<file path="src/rtl/ap_pkg.sv">
// Shared encodings for the associative-processor tag unit: tag ops, FSM states
// and the default row geometry.
package ap_pkg;
  localparam int ROWS_DFLT     = 8;
  localparam int ROW_ADDR_BITS = $clog2(ROWS_DFLT);

  typedef enum logic [1:0] {
    TAG_LOAD  = 2'd0,
    TAG_AND   = 2'd1,
    TAG_OR    = 2'd2,
    TAG_CLEAR = 2'd3
  } tag_op_e;

  typedef enum logic {
    ST_IDLE = 1'b0,
    ST_SCAN = 1'b1
  } state_e;
endpackage

</file>
<file path="src/rtl/ap_tag_unit_if.sv">
// Bus between the CAM array / scan consumer and the tag unit.
// The master side drives compares, writes and the scan handshake; the slave is the tag unit.
interface ap_tag_unit_if #(
  parameter int ROWS          = ap_pkg::ROWS_DFLT,
  parameter int ROW_ADDR_BITS = ap_pkg::ROW_ADDR_BITS
);
  import ap_pkg::*;

  logic [ROWS-1:0]          match;
  logic                     cmp_valid;
  tag_op_e                  tag_op;
  logic                     wr_en;
  logic [ROWS-1:0]          row_we;
  logic                     any_match;
  logic [ROW_ADDR_BITS:0]   tag_count;
  logic                     scan_start;
  logic                     scan_abort;
  logic                     out_valid;
  logic                     out_ready;
  logic [ROW_ADDR_BITS-1:0] out_addr;
  logic                     out_last;
  logic                     scan_done;
  logic                     busy;
  logic                     err;

  modport slave (
    input  match, cmp_valid, tag_op, wr_en, scan_start, scan_abort, out_ready,
    output row_we, any_match, tag_count, out_valid, out_addr, out_last, scan_done, busy, err
  );

  modport master (
    output match, cmp_valid, tag_op, wr_en, scan_start, scan_abort, out_ready,
    input  row_we, any_match, tag_count, out_valid, out_addr, out_last, scan_done, busy, err
  );
endinterface

</file>
<file path="src/rtl/ap_prio_enc.sv">
// Lowest-set-bit priority encoder with a found flag and an exactly-one-bit flag.
module ap_prio_enc #(
  parameter int ROWS          = 8,
  parameter int ROW_ADDR_BITS = $clog2(ROWS)
) (
  input  logic [ROWS-1:0]          vec,
  output logic [ROW_ADDR_BITS-1:0] idx,
  output logic                     found,
  output logic                     single
);
  // Walk from the top down so the lowest set bit is the last one written.
  always_comb begin
    idx = '0;
    for (int i = ROWS - 1; i >= 0; i--)
      if (vec[i]) idx = i[ROW_ADDR_BITS-1:0];
  end

  assign found  = |vec;
  assign single = found && ((vec & (vec - ROWS'(1))) == '0);
endmodule

</file>
<file path="src/rtl/ap_tag_unit.sv">
// Tag register behind the CAM row array: combines compare passes, gates masked
// writes, and scans tagged rows lowest-first over a valid/ready handshake.
module ap_tag_unit #(
  parameter int ROWS          = ap_pkg::ROWS_DFLT,
  parameter int ROW_ADDR_BITS = $clog2(ROWS)
) (
  input logic           clka,
  input logic           rst,
  ap_tag_unit_if.slave  bus
);
  import ap_pkg::*;

  state_e                   state_q, state_d;
  logic [ROWS-1:0]          tags_q, tags_d;
  logic [ROWS-1:0]          pend_q, pend_d;
  logic                     err_q, err_d;
  logic                     done_q, done_d;
  logic [ROW_ADDR_BITS-1:0] low_idx;
  logic                     low_found, low_single;
  logic [ROW_ADDR_BITS:0]   pop;
  logic                     in_scan;

  ap_prio_enc #(.ROWS(ROWS), .ROW_ADDR_BITS(ROW_ADDR_BITS)) u_prio (
    .vec    (pend_q),
    .idx    (low_idx),
    .found  (low_found),
    .single (low_single)
  );

  assign in_scan = (state_q == ST_SCAN);

  always_ff @(posedge clka) begin
    if (rst) begin
      state_q <= ST_IDLE;
      tags_q  <= '0;
      pend_q  <= '0;
      err_q   <= 1'b0;
      done_q  <= 1'b0;
    end else begin
      state_q <= state_d;
      tags_q  <= tags_d;
      pend_q  <= pend_d;
      err_q   <= err_d;
      done_q  <= done_d;
    end
  end

  always_comb begin
    state_d = state_q;
    tags_d  = tags_q;
    pend_d  = pend_q;
    err_d   = 1'b0;
    done_d  = 1'b0;
    case (state_q)
      ST_IDLE: begin
        // A compare wins over a same-cycle scan request; the scan is dropped and flagged.
        if (bus.cmp_valid) begin
          err_d = bus.scan_start;
          case (bus.tag_op)
            TAG_LOAD: tags_d = bus.match;
            TAG_AND:  tags_d = tags_q & bus.match;
            TAG_OR:   tags_d = tags_q | bus.match;
            default:  tags_d = '0;
          endcase
        end else if (bus.scan_start) begin
          if (tags_q == '0) begin
            done_d = 1'b1;
          end else begin
            state_d = ST_SCAN;
            pend_d  = tags_q;
          end
        end
      end
      default: begin
        err_d = bus.cmp_valid | bus.scan_start | bus.wr_en;
        if (bus.scan_abort) begin
          state_d = ST_IDLE;
          pend_d  = '0;
        end else if (bus.out_ready && low_found) begin
          pend_d[low_idx] = 1'b0;
          if (low_single) begin
            state_d = ST_IDLE;
            done_d  = 1'b1;
          end
        end
      end
    endcase
  end

  always_comb begin
    pop = '0;
    for (int i = 0; i < ROWS; i++)
      pop = pop + {{ROW_ADDR_BITS{1'b0}}, tags_q[i]};
  end

  // Write enables are combinational so the array commits on the same edge as wr_en.
  assign bus.row_we    = (bus.wr_en && !in_scan) ? tags_q : '0;
  assign bus.any_match = |tags_q;
  assign bus.tag_count = pop;
  assign bus.out_valid = in_scan;
  assign bus.out_addr  = in_scan ? low_idx : '0;
  assign bus.out_last  = in_scan & low_single;
  assign bus.scan_done = done_q;
  assign bus.busy      = in_scan;
  assign bus.err       = err_q;
endmodule

</file>
<file path="src/flat_wrapper.sv">
// flat-port wrapper written by rule: the top's interface ports become plain ports
module ap_tag_unit_flat import ap_pkg::*;
#(
  parameter int ROWS          = ap_pkg::ROWS_DFLT,
  parameter int ROW_ADDR_BITS = $clog2(ROWS)
)
  (clka, rst, bus_match, bus_cmp_valid, bus_tag_op, bus_wr_en, bus_scan_start, bus_scan_abort, bus_out_ready, bus_row_we, bus_any_match, bus_tag_count, bus_out_valid, bus_out_addr, bus_out_last, bus_scan_done, bus_busy, bus_err);
  ap_tag_unit_if #(.ROWS(ROWS), .ROW_ADDR_BITS(ROW_ADDR_BITS)) bus_i ();
  input logic clka;
  input logic rst;
  input wire logic [$bits(bus_i.match)-1:0] bus_match;
  input wire logic [$bits(bus_i.cmp_valid)-1:0] bus_cmp_valid;
  input wire logic [$bits(bus_i.tag_op)-1:0] bus_tag_op;
  input wire logic [$bits(bus_i.wr_en)-1:0] bus_wr_en;
  input wire logic [$bits(bus_i.scan_start)-1:0] bus_scan_start;
  input wire logic [$bits(bus_i.scan_abort)-1:0] bus_scan_abort;
  input wire logic [$bits(bus_i.out_ready)-1:0] bus_out_ready;
  output wire logic [$bits(bus_i.row_we)-1:0] bus_row_we;
  output wire logic [$bits(bus_i.any_match)-1:0] bus_any_match;
  output wire logic [$bits(bus_i.tag_count)-1:0] bus_tag_count;
  output wire logic [$bits(bus_i.out_valid)-1:0] bus_out_valid;
  output wire logic [$bits(bus_i.out_addr)-1:0] bus_out_addr;
  output wire logic [$bits(bus_i.out_last)-1:0] bus_out_last;
  output wire logic [$bits(bus_i.scan_done)-1:0] bus_scan_done;
  output wire logic [$bits(bus_i.busy)-1:0] bus_busy;
  output wire logic [$bits(bus_i.err)-1:0] bus_err;
  assign bus_i.match = bus_match;
  assign bus_i.cmp_valid = bus_cmp_valid;
  assign bus_i.tag_op = bus_tag_op;
  assign bus_i.wr_en = bus_wr_en;
  assign bus_i.scan_start = bus_scan_start;
  assign bus_i.scan_abort = bus_scan_abort;
  assign bus_i.out_ready = bus_out_ready;
  assign bus_row_we = bus_i.row_we;
  assign bus_any_match = bus_i.any_match;
  assign bus_tag_count = bus_i.tag_count;
  assign bus_out_valid = bus_i.out_valid;
  assign bus_out_addr = bus_i.out_addr;
  assign bus_out_last = bus_i.out_last;
  assign bus_scan_done = bus_i.scan_done;
  assign bus_busy = bus_i.busy;
  assign bus_err = bus_i.err;
  ap_tag_unit #(.ROWS(ROWS), .ROW_ADDR_BITS(ROW_ADDR_BITS)) u_core (.clka(clka), .rst(rst), .bus(bus_i));
endmodule
</file>
<file path="config.mk">
export PLATFORM = ihp-sg13g2
export DESIGN_NAME = ap_tag_unit_flat
export DESIGN_NICKNAME = d
export VERILOG_FILES = /design/src/rtl/ap_pkg.sv /design/src/rtl/ap_tag_unit_if.sv /design/src/rtl/ap_prio_enc.sv /design/src/rtl/ap_tag_unit.sv /design/src/flat_wrapper.sv
export SDC_FILE = /design/constraint.sdc
export NUM_CORES = 1
export LEC_CHECK = 0
export BUFFER_PORTS_ARGS = -buffer_cell sg13g2_buf_2
export CAP_MARGIN = 0
export CORE_MARGIN = 18
export CORE_UTILIZATION = 56
export DETAILED_ROUTE_END_ITERATION = 8
export PLACE_DENSITY = 0.81
export RECOVER_POWER = 25
export SLEW_MARGIN = 15
export SYNTH_ARGS = -nofsm -noshare
export SYNTH_HDL_FRONTEND = slang
export SYNTH_SLANG_ARGS = --single-unit
</file>
<file path="constraint.sdc">
create_clock -name clka -period 1.6 [get_ports clka]
set_input_delay 0.16 -clock clka [delete_from_list [all_inputs] [get_ports clka]]
set_output_delay 0.16 -clock clka [all_outputs]
set_load 0.005 [all_outputs]
</file>
==> metrics.md, run 1 <==
| Metric | Value |
|---|---|
| GRT overflow | `0` |
| Tapcells | `0` |
| Final Core Density | `0.700` |
| # IOs | `38` |
| Bufs on Longest Clock Path | `2` |
| GRT Resource Usage Total | `0.0746` |
| Synth Cell Area | `2890 µm²` |
| DRT antenna net count | `0` |
| Placed cells | `274` |
| Critical setup path kind | `reg -> out` |
| XOR/XNOR Fraction of Synth Area | `0.0452` |
| Startpoint Class | `flop` |
| Post-synthesis simple-gate area fraction | `0.317` |
| Top_reg_cell synth | `dfrbpq_1` |
| CTS root buf | `buf_4` |
| Share of cells above drive strength 1 | `0.150` |
| CTS Buf Count | `5` |
| Post-Layout Cell Count | `287` |
| Setup Viol. Count Final | `0` |
| Die H | `108 µm` |
| Die X | `108 µm` |
| CP max stage delay | `230 ps` |
| Fillers | `255` |
| Placed Area | `3280 µm²` |
| Residual DRC | `0` |
| Clk sinks | `19` |
| Main combinational cell family by area after synthesis | `simple AND/OR/NAND/NOR gates` |
| Post-CTS Hold Buffers | `0` |
| Buffers added on ports | `37` |
| Largest net degree at the start of global routing | `9` |
| H-tree depth | `2` |
| Clk Latency, worst-skew pair | `190 ps` |
| First-pass GRT wire length | `9.50 mm` |
| Row Count | `18` |
| Post-synthesis compound-gate area fraction | `0.215` |
| TNS Setup | `0 ps` |
| Vias in the first global route | `1599` |
| Via count | `1748` |
| Critical path's slowest cell | `xnor2_1` |
| Via density | `6.09` |
| Fin nets | `305` |
| Pre-CTS setup slack | `178 ps` |
| Post-DP HPWL | `4.60 mm` |
| Layout Skew | `4.68 ps` |
| CORE AREA | `4870 µm²` |
| GPL Wtd Cong | `0.545` |
| DIE AREA | `11600 µm²` |
| Pwr per Cell Area | `360 nW/µm²` |
| Finished Cell Area | `3410 µm²` |
| Peak supply drop | `5320 µV` |
| Distinct cells, synth | `32` |
| Status | `completed` |
| CTS tree | `done` |
| Wire length per cell | `20.8 µm` |
| Multiplexer area fraction after synthesis | `0.0126` |
| Slew @ Worst Pin | `328 ps` |
| Hold_sp | `rst` |
| Fin. max-slew vios | `0` |
| Slew HR | `0.869` |
| Detailed Routing Iterations Pass 1 | `4` |
| Sequential-to-total area share from yosys stat | `0.322` |
| Ys Warns | `1` |
| Worst-path fanout max | `6` |
| Starting DRC count in detailed routing | `129` |
| Crit-path most repeated cell | `xnor2_1` |
| Max-fanout violation count | `0` |
| Initial antenna violation count | `0` |
| Tcrit/Tclk final | `0.946` |
| Mean Syn Cell Area | `13.2 µm²` |
| P&R area growth vs syn | `18.0%` |
| Crit path capture type | `primary output` |
| WL final | `5.96 mm` |
| Crit-path cells | `xor2_1 -> xnor2_1 -> buf_1 -> nor4_1 -> a221oi_1 -> nand4_1 -> xnor2_1 -> buf_2` |
| Leading area contributor after synthesis | `dfrbpq_1` |
| Minimum clock period | `1510 ps` |
| Leak Pwr | `0.105 µW` |
| Worst r2r src | `u_core.pend_q[1]` |
| CP startpoint | `u_core.tags_q[0]` |
| Yosys reg bits | `19` |
| Initial core utilization | `0.594` |
| Worst path required time | `1440 ps` |
| Synth Instances | `219` |
| HP Class | `in -> reg` |
| Final hold violation count | `0` |
| Slack of the critical path | `86.4 ps` |
| MaxCap Viol Count | `0` |
| N_diodes | `0` |
| Arrival time of the worst setup path | `1350 ps` |
| Clock-pin slew on the worst setup and hold paths | `40 ps` |
| Max Fclk | `661 MHz` |
| Ranking of synthesized cells by area | `dfrbpq_1, o21ai_1, nor2b_1` |
| Post-synth top area share | `0.322` |
[critical path, delay by kind of cell, from the launching register on]
kind            cells  cell delay, ps
xor+xnor            3             480
simple gates        2             190
compound gates      1             100
buf+inv             2             210
flops               1             190
[kinds of logic (layout without fill, tap and decap cells)]
kind of cell | after synthesis | after routing
AO/OA/AOI/OAI | 61 | 61
XOR/XNOR | 9 | 9
AND/OR/NAND/NOR | 100 | 100
multiplexers | 2 | 2
flip-flops | 19 | 19
other | 1 | 19
buffers and inverters | 27 | 77
[cell type report]
class	instances	area, µm²	area share
Clock buffer	5	72.6	0.0213
Clock inverter	1	5.44	0.00160
Inverter	11	59.9	0.0176
Multi-Input combinational cell	172	1710	0.501
Sequential cell	19	933	0.274
Tie cell	19	138	0.0405
Timing Repair Buffer	60	494	0.145
[layer usage]
layer   global-route usage  wire (µm)
Metal5                   0          0
Metal2               0.191       3080
Metal4             0.00551        352
Metal3               0.112       2540
[timing repair]
item                                   4_1_cts  5_1_grt
setup buffers                                2        5
setup endpoints to repair                    2        3
endpoints found under the hold margin        0        0
gates resized for setup                      1        1
cloned                                       0        0
pin swaps                                    2        7
[registers in the layout (all words and copies together), names as in the netlist]
signal,count
u_core.pend_q,8
u_core.tags_q,8
u_core.bus.busy,1
u_core.bus.err,1
u_core.bus.scan_done,1
[placed cells by master, fill, tap and decap left out, drive strengths merged, types with 2 or more instances in the layout]
cell type,count
buf,65
o21ai,25
nor2b,20
tiehi,19
dfrbpq,19
nor2,16
a21oi,16
and2,14
nor3,12
inv,12
a22oi,11
nand3,10
nand2,8
xnor2,7
nor4,7
a221oi,6
nand4,3
or2,3
a21o,3
nand2b,3
xor2,2
nand3b,2
mux2,2
[power breakdown]
group / total, µW / internal, µW / switching, µW
registers: 704 / 680 / 23.9
clock network: 223 / 117 / 106
logic: 301 / 135 / 166
[path summary, 6_finish.rpt]
kind | endpoint | slack [ps] | cells after the start
worst min register to register | u_core.pend_q[3] | 370 | 2
worst max-delay path | bus_tag_count[1] | 90 | 8
worst min-delay path | u_core.pend_q[0] | 150 | 2
worst max register to register | u_core.pend_q[2] | 160 | 7
[per-stage QoR]
stage                     hold WS (ps)  total power [µW]
final                              150              1230
after global placement             328               990
after CTS                          141              1230
after detailed placement           331               995
after floorplan                    279               921
after global routing               146              1290
[cells in the mapped netlist (4+ instances only)]
cell and number:
nor4_1 6, nor2b_1 20, buf_1 7, a22oi_1 11, nor2_1 16, nor3_1 12
and2_1 14, xnor2_1 7, nand3_1 10, inv_1 11, o21ai_1 25, buf_2 4
a21oi_1 15, nand2_1 6, dfrbpq_1 19, a221oi_1 6
Note: power is estimated with default switching activity, not from simulation.
==> inputs of run 2 (changes only) <==
- CORE_ASPECT_RATIO: not set -> 0.9
- CORE_UTILIZATION: 56 -> 60
- PLACE_DENSITY: 0.81 -> 0.87
- clock period: 1.6 -> 1.75 ns (I/O delays scaled with it)
==> run 2 against run 1 <==
Against the previous run: cell count decreased by 2.1%; combinational power decreased by 10%; cell area decreased by 1.3%; critical path type unchanged; sequential power decreased by 8.5%; total power decreased by 8.4%.
==> metrics.md, run 2 (synthesized netlist as in run 1, its figures left out) <==
| Metric | Value |
|---|---|
| Status | `completed` |
| WL final | `5.98 mm (+0.30%)` |
| Minimum clock period | `1640 ps` |
| CORE AREA | `4660 µm² (-4.3%)` |
| Initial antenna violation count | `0 (unchanged)` |
| Wire length per cell | `21.3 µm (+2.4%)` |
| Tcrit/Tclk final | `0.936` |
| Starting DRC count in detailed routing | `197 (+53%)` |
| TNS Setup | `0 ps (unchanged)` |
| Row Count | `17 (-1)` |
| Crit path capture type | `primary output` |
| CTS tree | `done` |
| Slew @ Worst Pin | `350 ps (+22.1 ps)` |
| GRT Resource Usage Total | `0.0754 (+0.000767)` |
| RSZ-0062 raised after global routing | `no` |
| Top Registers | `u_core.pend_q x8, u_core.tags_q x8` |
| Wire length on Metal2 | `3.25 mm (+5.6%)` |
| Via count | `1718 (-1.7%)` |
| Initial core utilization | `0.620 (+0.0266)` |
| Clk Latency, worst-skew pair | `180 ps (about the same)` |
| GRT overflow | `0 (unchanged)` |
| Detailed Routing Iterations Pass 1 | `4 (unchanged)` |
| Die H | `102 µm (-5.6%)` |
| WL Metal4 | `231 µm (-34%)` |
| Bufs on Longest Clock Path | `2 (unchanged)` |
| Critical setup path kind | `reg -> out` |
| Clk sinks | `19 (unchanged)` |
| Largest net degree at the start of global routing | `9 (unchanged)` |
| CTS Buf Count | `5 (unchanged)` |
| Via density | `6.11 (+0.38%)` |
| DRT antenna net count | `0 (unchanged)` |
| Pwr per Cell Area | `334 nW/µm² (-7.2%)` |
| Net Sw Frac | `0.247 (+0.00577)` |
| Clock-pin slew on the worst setup and hold paths | `40 ps (about the same)` |
| H-tree depth | `2 (unchanged)` |
| DIE AREA | `11100 µm² (-4.4%)` |
| Startpoint Class | `flop` |
| HP Class | `in -> reg` |
| CTS root buf | `buf_4` |
| Post-DP HPWL | `4.65 mm (+1.0%)` |
| Net load switching power | `278 µW (-6.2%)` |
| Max-fanout violation count | `0 (unchanged)` |
| GPL Wtd Cong | `0.544 (-0.18%)` |
| Arrival time of the worst setup path | `1460 ps (+110 ps)` |
| Slew HR | `0.860 (-0.00883)` |
| Seq pwr share | `0.573 (about the same)` |
| MaxCap Viol Count | `0 (unchanged)` |
| Hold slack | `153 ps (+2.96 ps)` |
| Clk pwr share | `0.186 (+0.004)` |
| Most frequent cells in the layout | `buf_2, o21ai_1, buf_1` |
| Routed wl Metal3 | `2.50 mm (-1.3%)` |
| # IOs | `38 (unchanged)` |
| Setup Viol. Count Final | `0 (unchanged)` |
| Fin nets | `299 (-2.0%)` |
| Max Fclk | `611 MHz` |
| Commonest non-fill, non-tap cell in the layout | `buf_2` |
| Buffers added on ports | `37 (unchanged)` |
| Share of cells above drive strength 1 | `0.149 (-0.000360)` |
| N_diodes | `0 (unchanged)` |
| Placed cells | `273 (-0.36%)` |
| Layout Skew | `5.06 ps (+0.382 ps)` |
| Fillers | `248 (-2.7%)` |
| Int Pwr | `846 µW (-9.1%)` |
| Peak supply drop | `3450 µV (-35%)` |
| Die X | `109 µm (+1.2%)` |
| Tapcells | `0 (unchanged)` |
| Final hold violation count | `0 (unchanged)` |
| Vias in the first global route | `1585 (-0.88%)` |
| First-pass GRT wire length | `9.81 mm (+3.3%)` |
| P&R area growth vs syn | `16.4%` |
| Residual DRC | `0 (unchanged)` |
| Gate power share | `0.241 (-0.004)` |
| Fin. max-slew vios | `0 (unchanged)` |
| Worst-path fanout max | `8 (+2)` |
| Leak Pwr | `0.0948 µW (-10%)` |
| Post-Layout Cell Count | `281 (-2.1%)` |
| Worst path required time | `1570 ps (+130 ps)` |
-- run 2: cell count changes in the layout (fill, tap and decap cells not counted), sizes merged --
cell and change:
buf -6
-- run 2: area by class of cell --
type	instances	area [µm²]	area share
clock buffer	5	72.6	0.0216
multi-input combinational	172	1700	0.507
clock inverter	1	5.44	0.00162
tie	19	138	0.0410
timing repair buffer	54	450	0.134
inverter	11	59.9	0.0178
sequential	19	933	0.277
-- run 2: power by group through the flow --
stage | clock network, µW | registers, µW | logic, µW
final | 209 | 644 | 271
after global routing | 232 | 647 | 304
after CTS | 212 | 644 | 265
after detailed placement | 0 | 651 | 263
after global placement | 0 | 650 | 254
after floorplan | 0 | 638 | 204
-- run 2: critical path: stages, from the launching register on --
cell      delay, ps
dfrbpq_2        220
xnor2_1         120
xnor2_1         180
buf_1           130
and2_1          110
a221oi_1        170
nand4_1         140
xnor2_1         120
buf_2            80
-- run 2: timing repair --
action | CTS | global route
endpoints found under the setup margin | 0 | 2
resized for setup | 0 | 1
setup buffers | 0 | 2
hold buffers | 0 | 0
-- run 2: metrics by stage --
| stage | utilization | cell area [µm²] | power (µW) | worst slack (ps) |
|---|---|---|---|---|
| CTS | 0.720 | 3350 | 1120 | 101 |
| global route | 0.722 | 3360 | 1180 | 3.22 |
| finish | 0.722 | 3360 | 1120 | 113 |
| detailed placement | 0.704 | 3280 | 914 | 316 |
| floorplan | - | 3020 | 842 | 463 |
| global placement | 0.704 | 3280 | 904 | 367 |
-- run 2: metal layers --
layer | GRT usage | share of wire
Metal2 | 0.214 | 0.54
Metal3 | 0.103 | 0.42
Metal4 | 0 | 0.039
Metal5 | 0 | 0
-- run 2: path summary, 6_finish.rpt --
check	start	to	slack, ps	cells after the start
setup / recovery	u_core.tags_q[1]	bus_tag_count[1]	110	8
hold / removal	rst	u_core.bus.busy	150	2
setup reg to reg	u_core.pend_q[0]	u_core.pend_q[5]	390	6
hold reg to reg	u_core.pend_q[3]	u_core.pend_q[3]	370	2
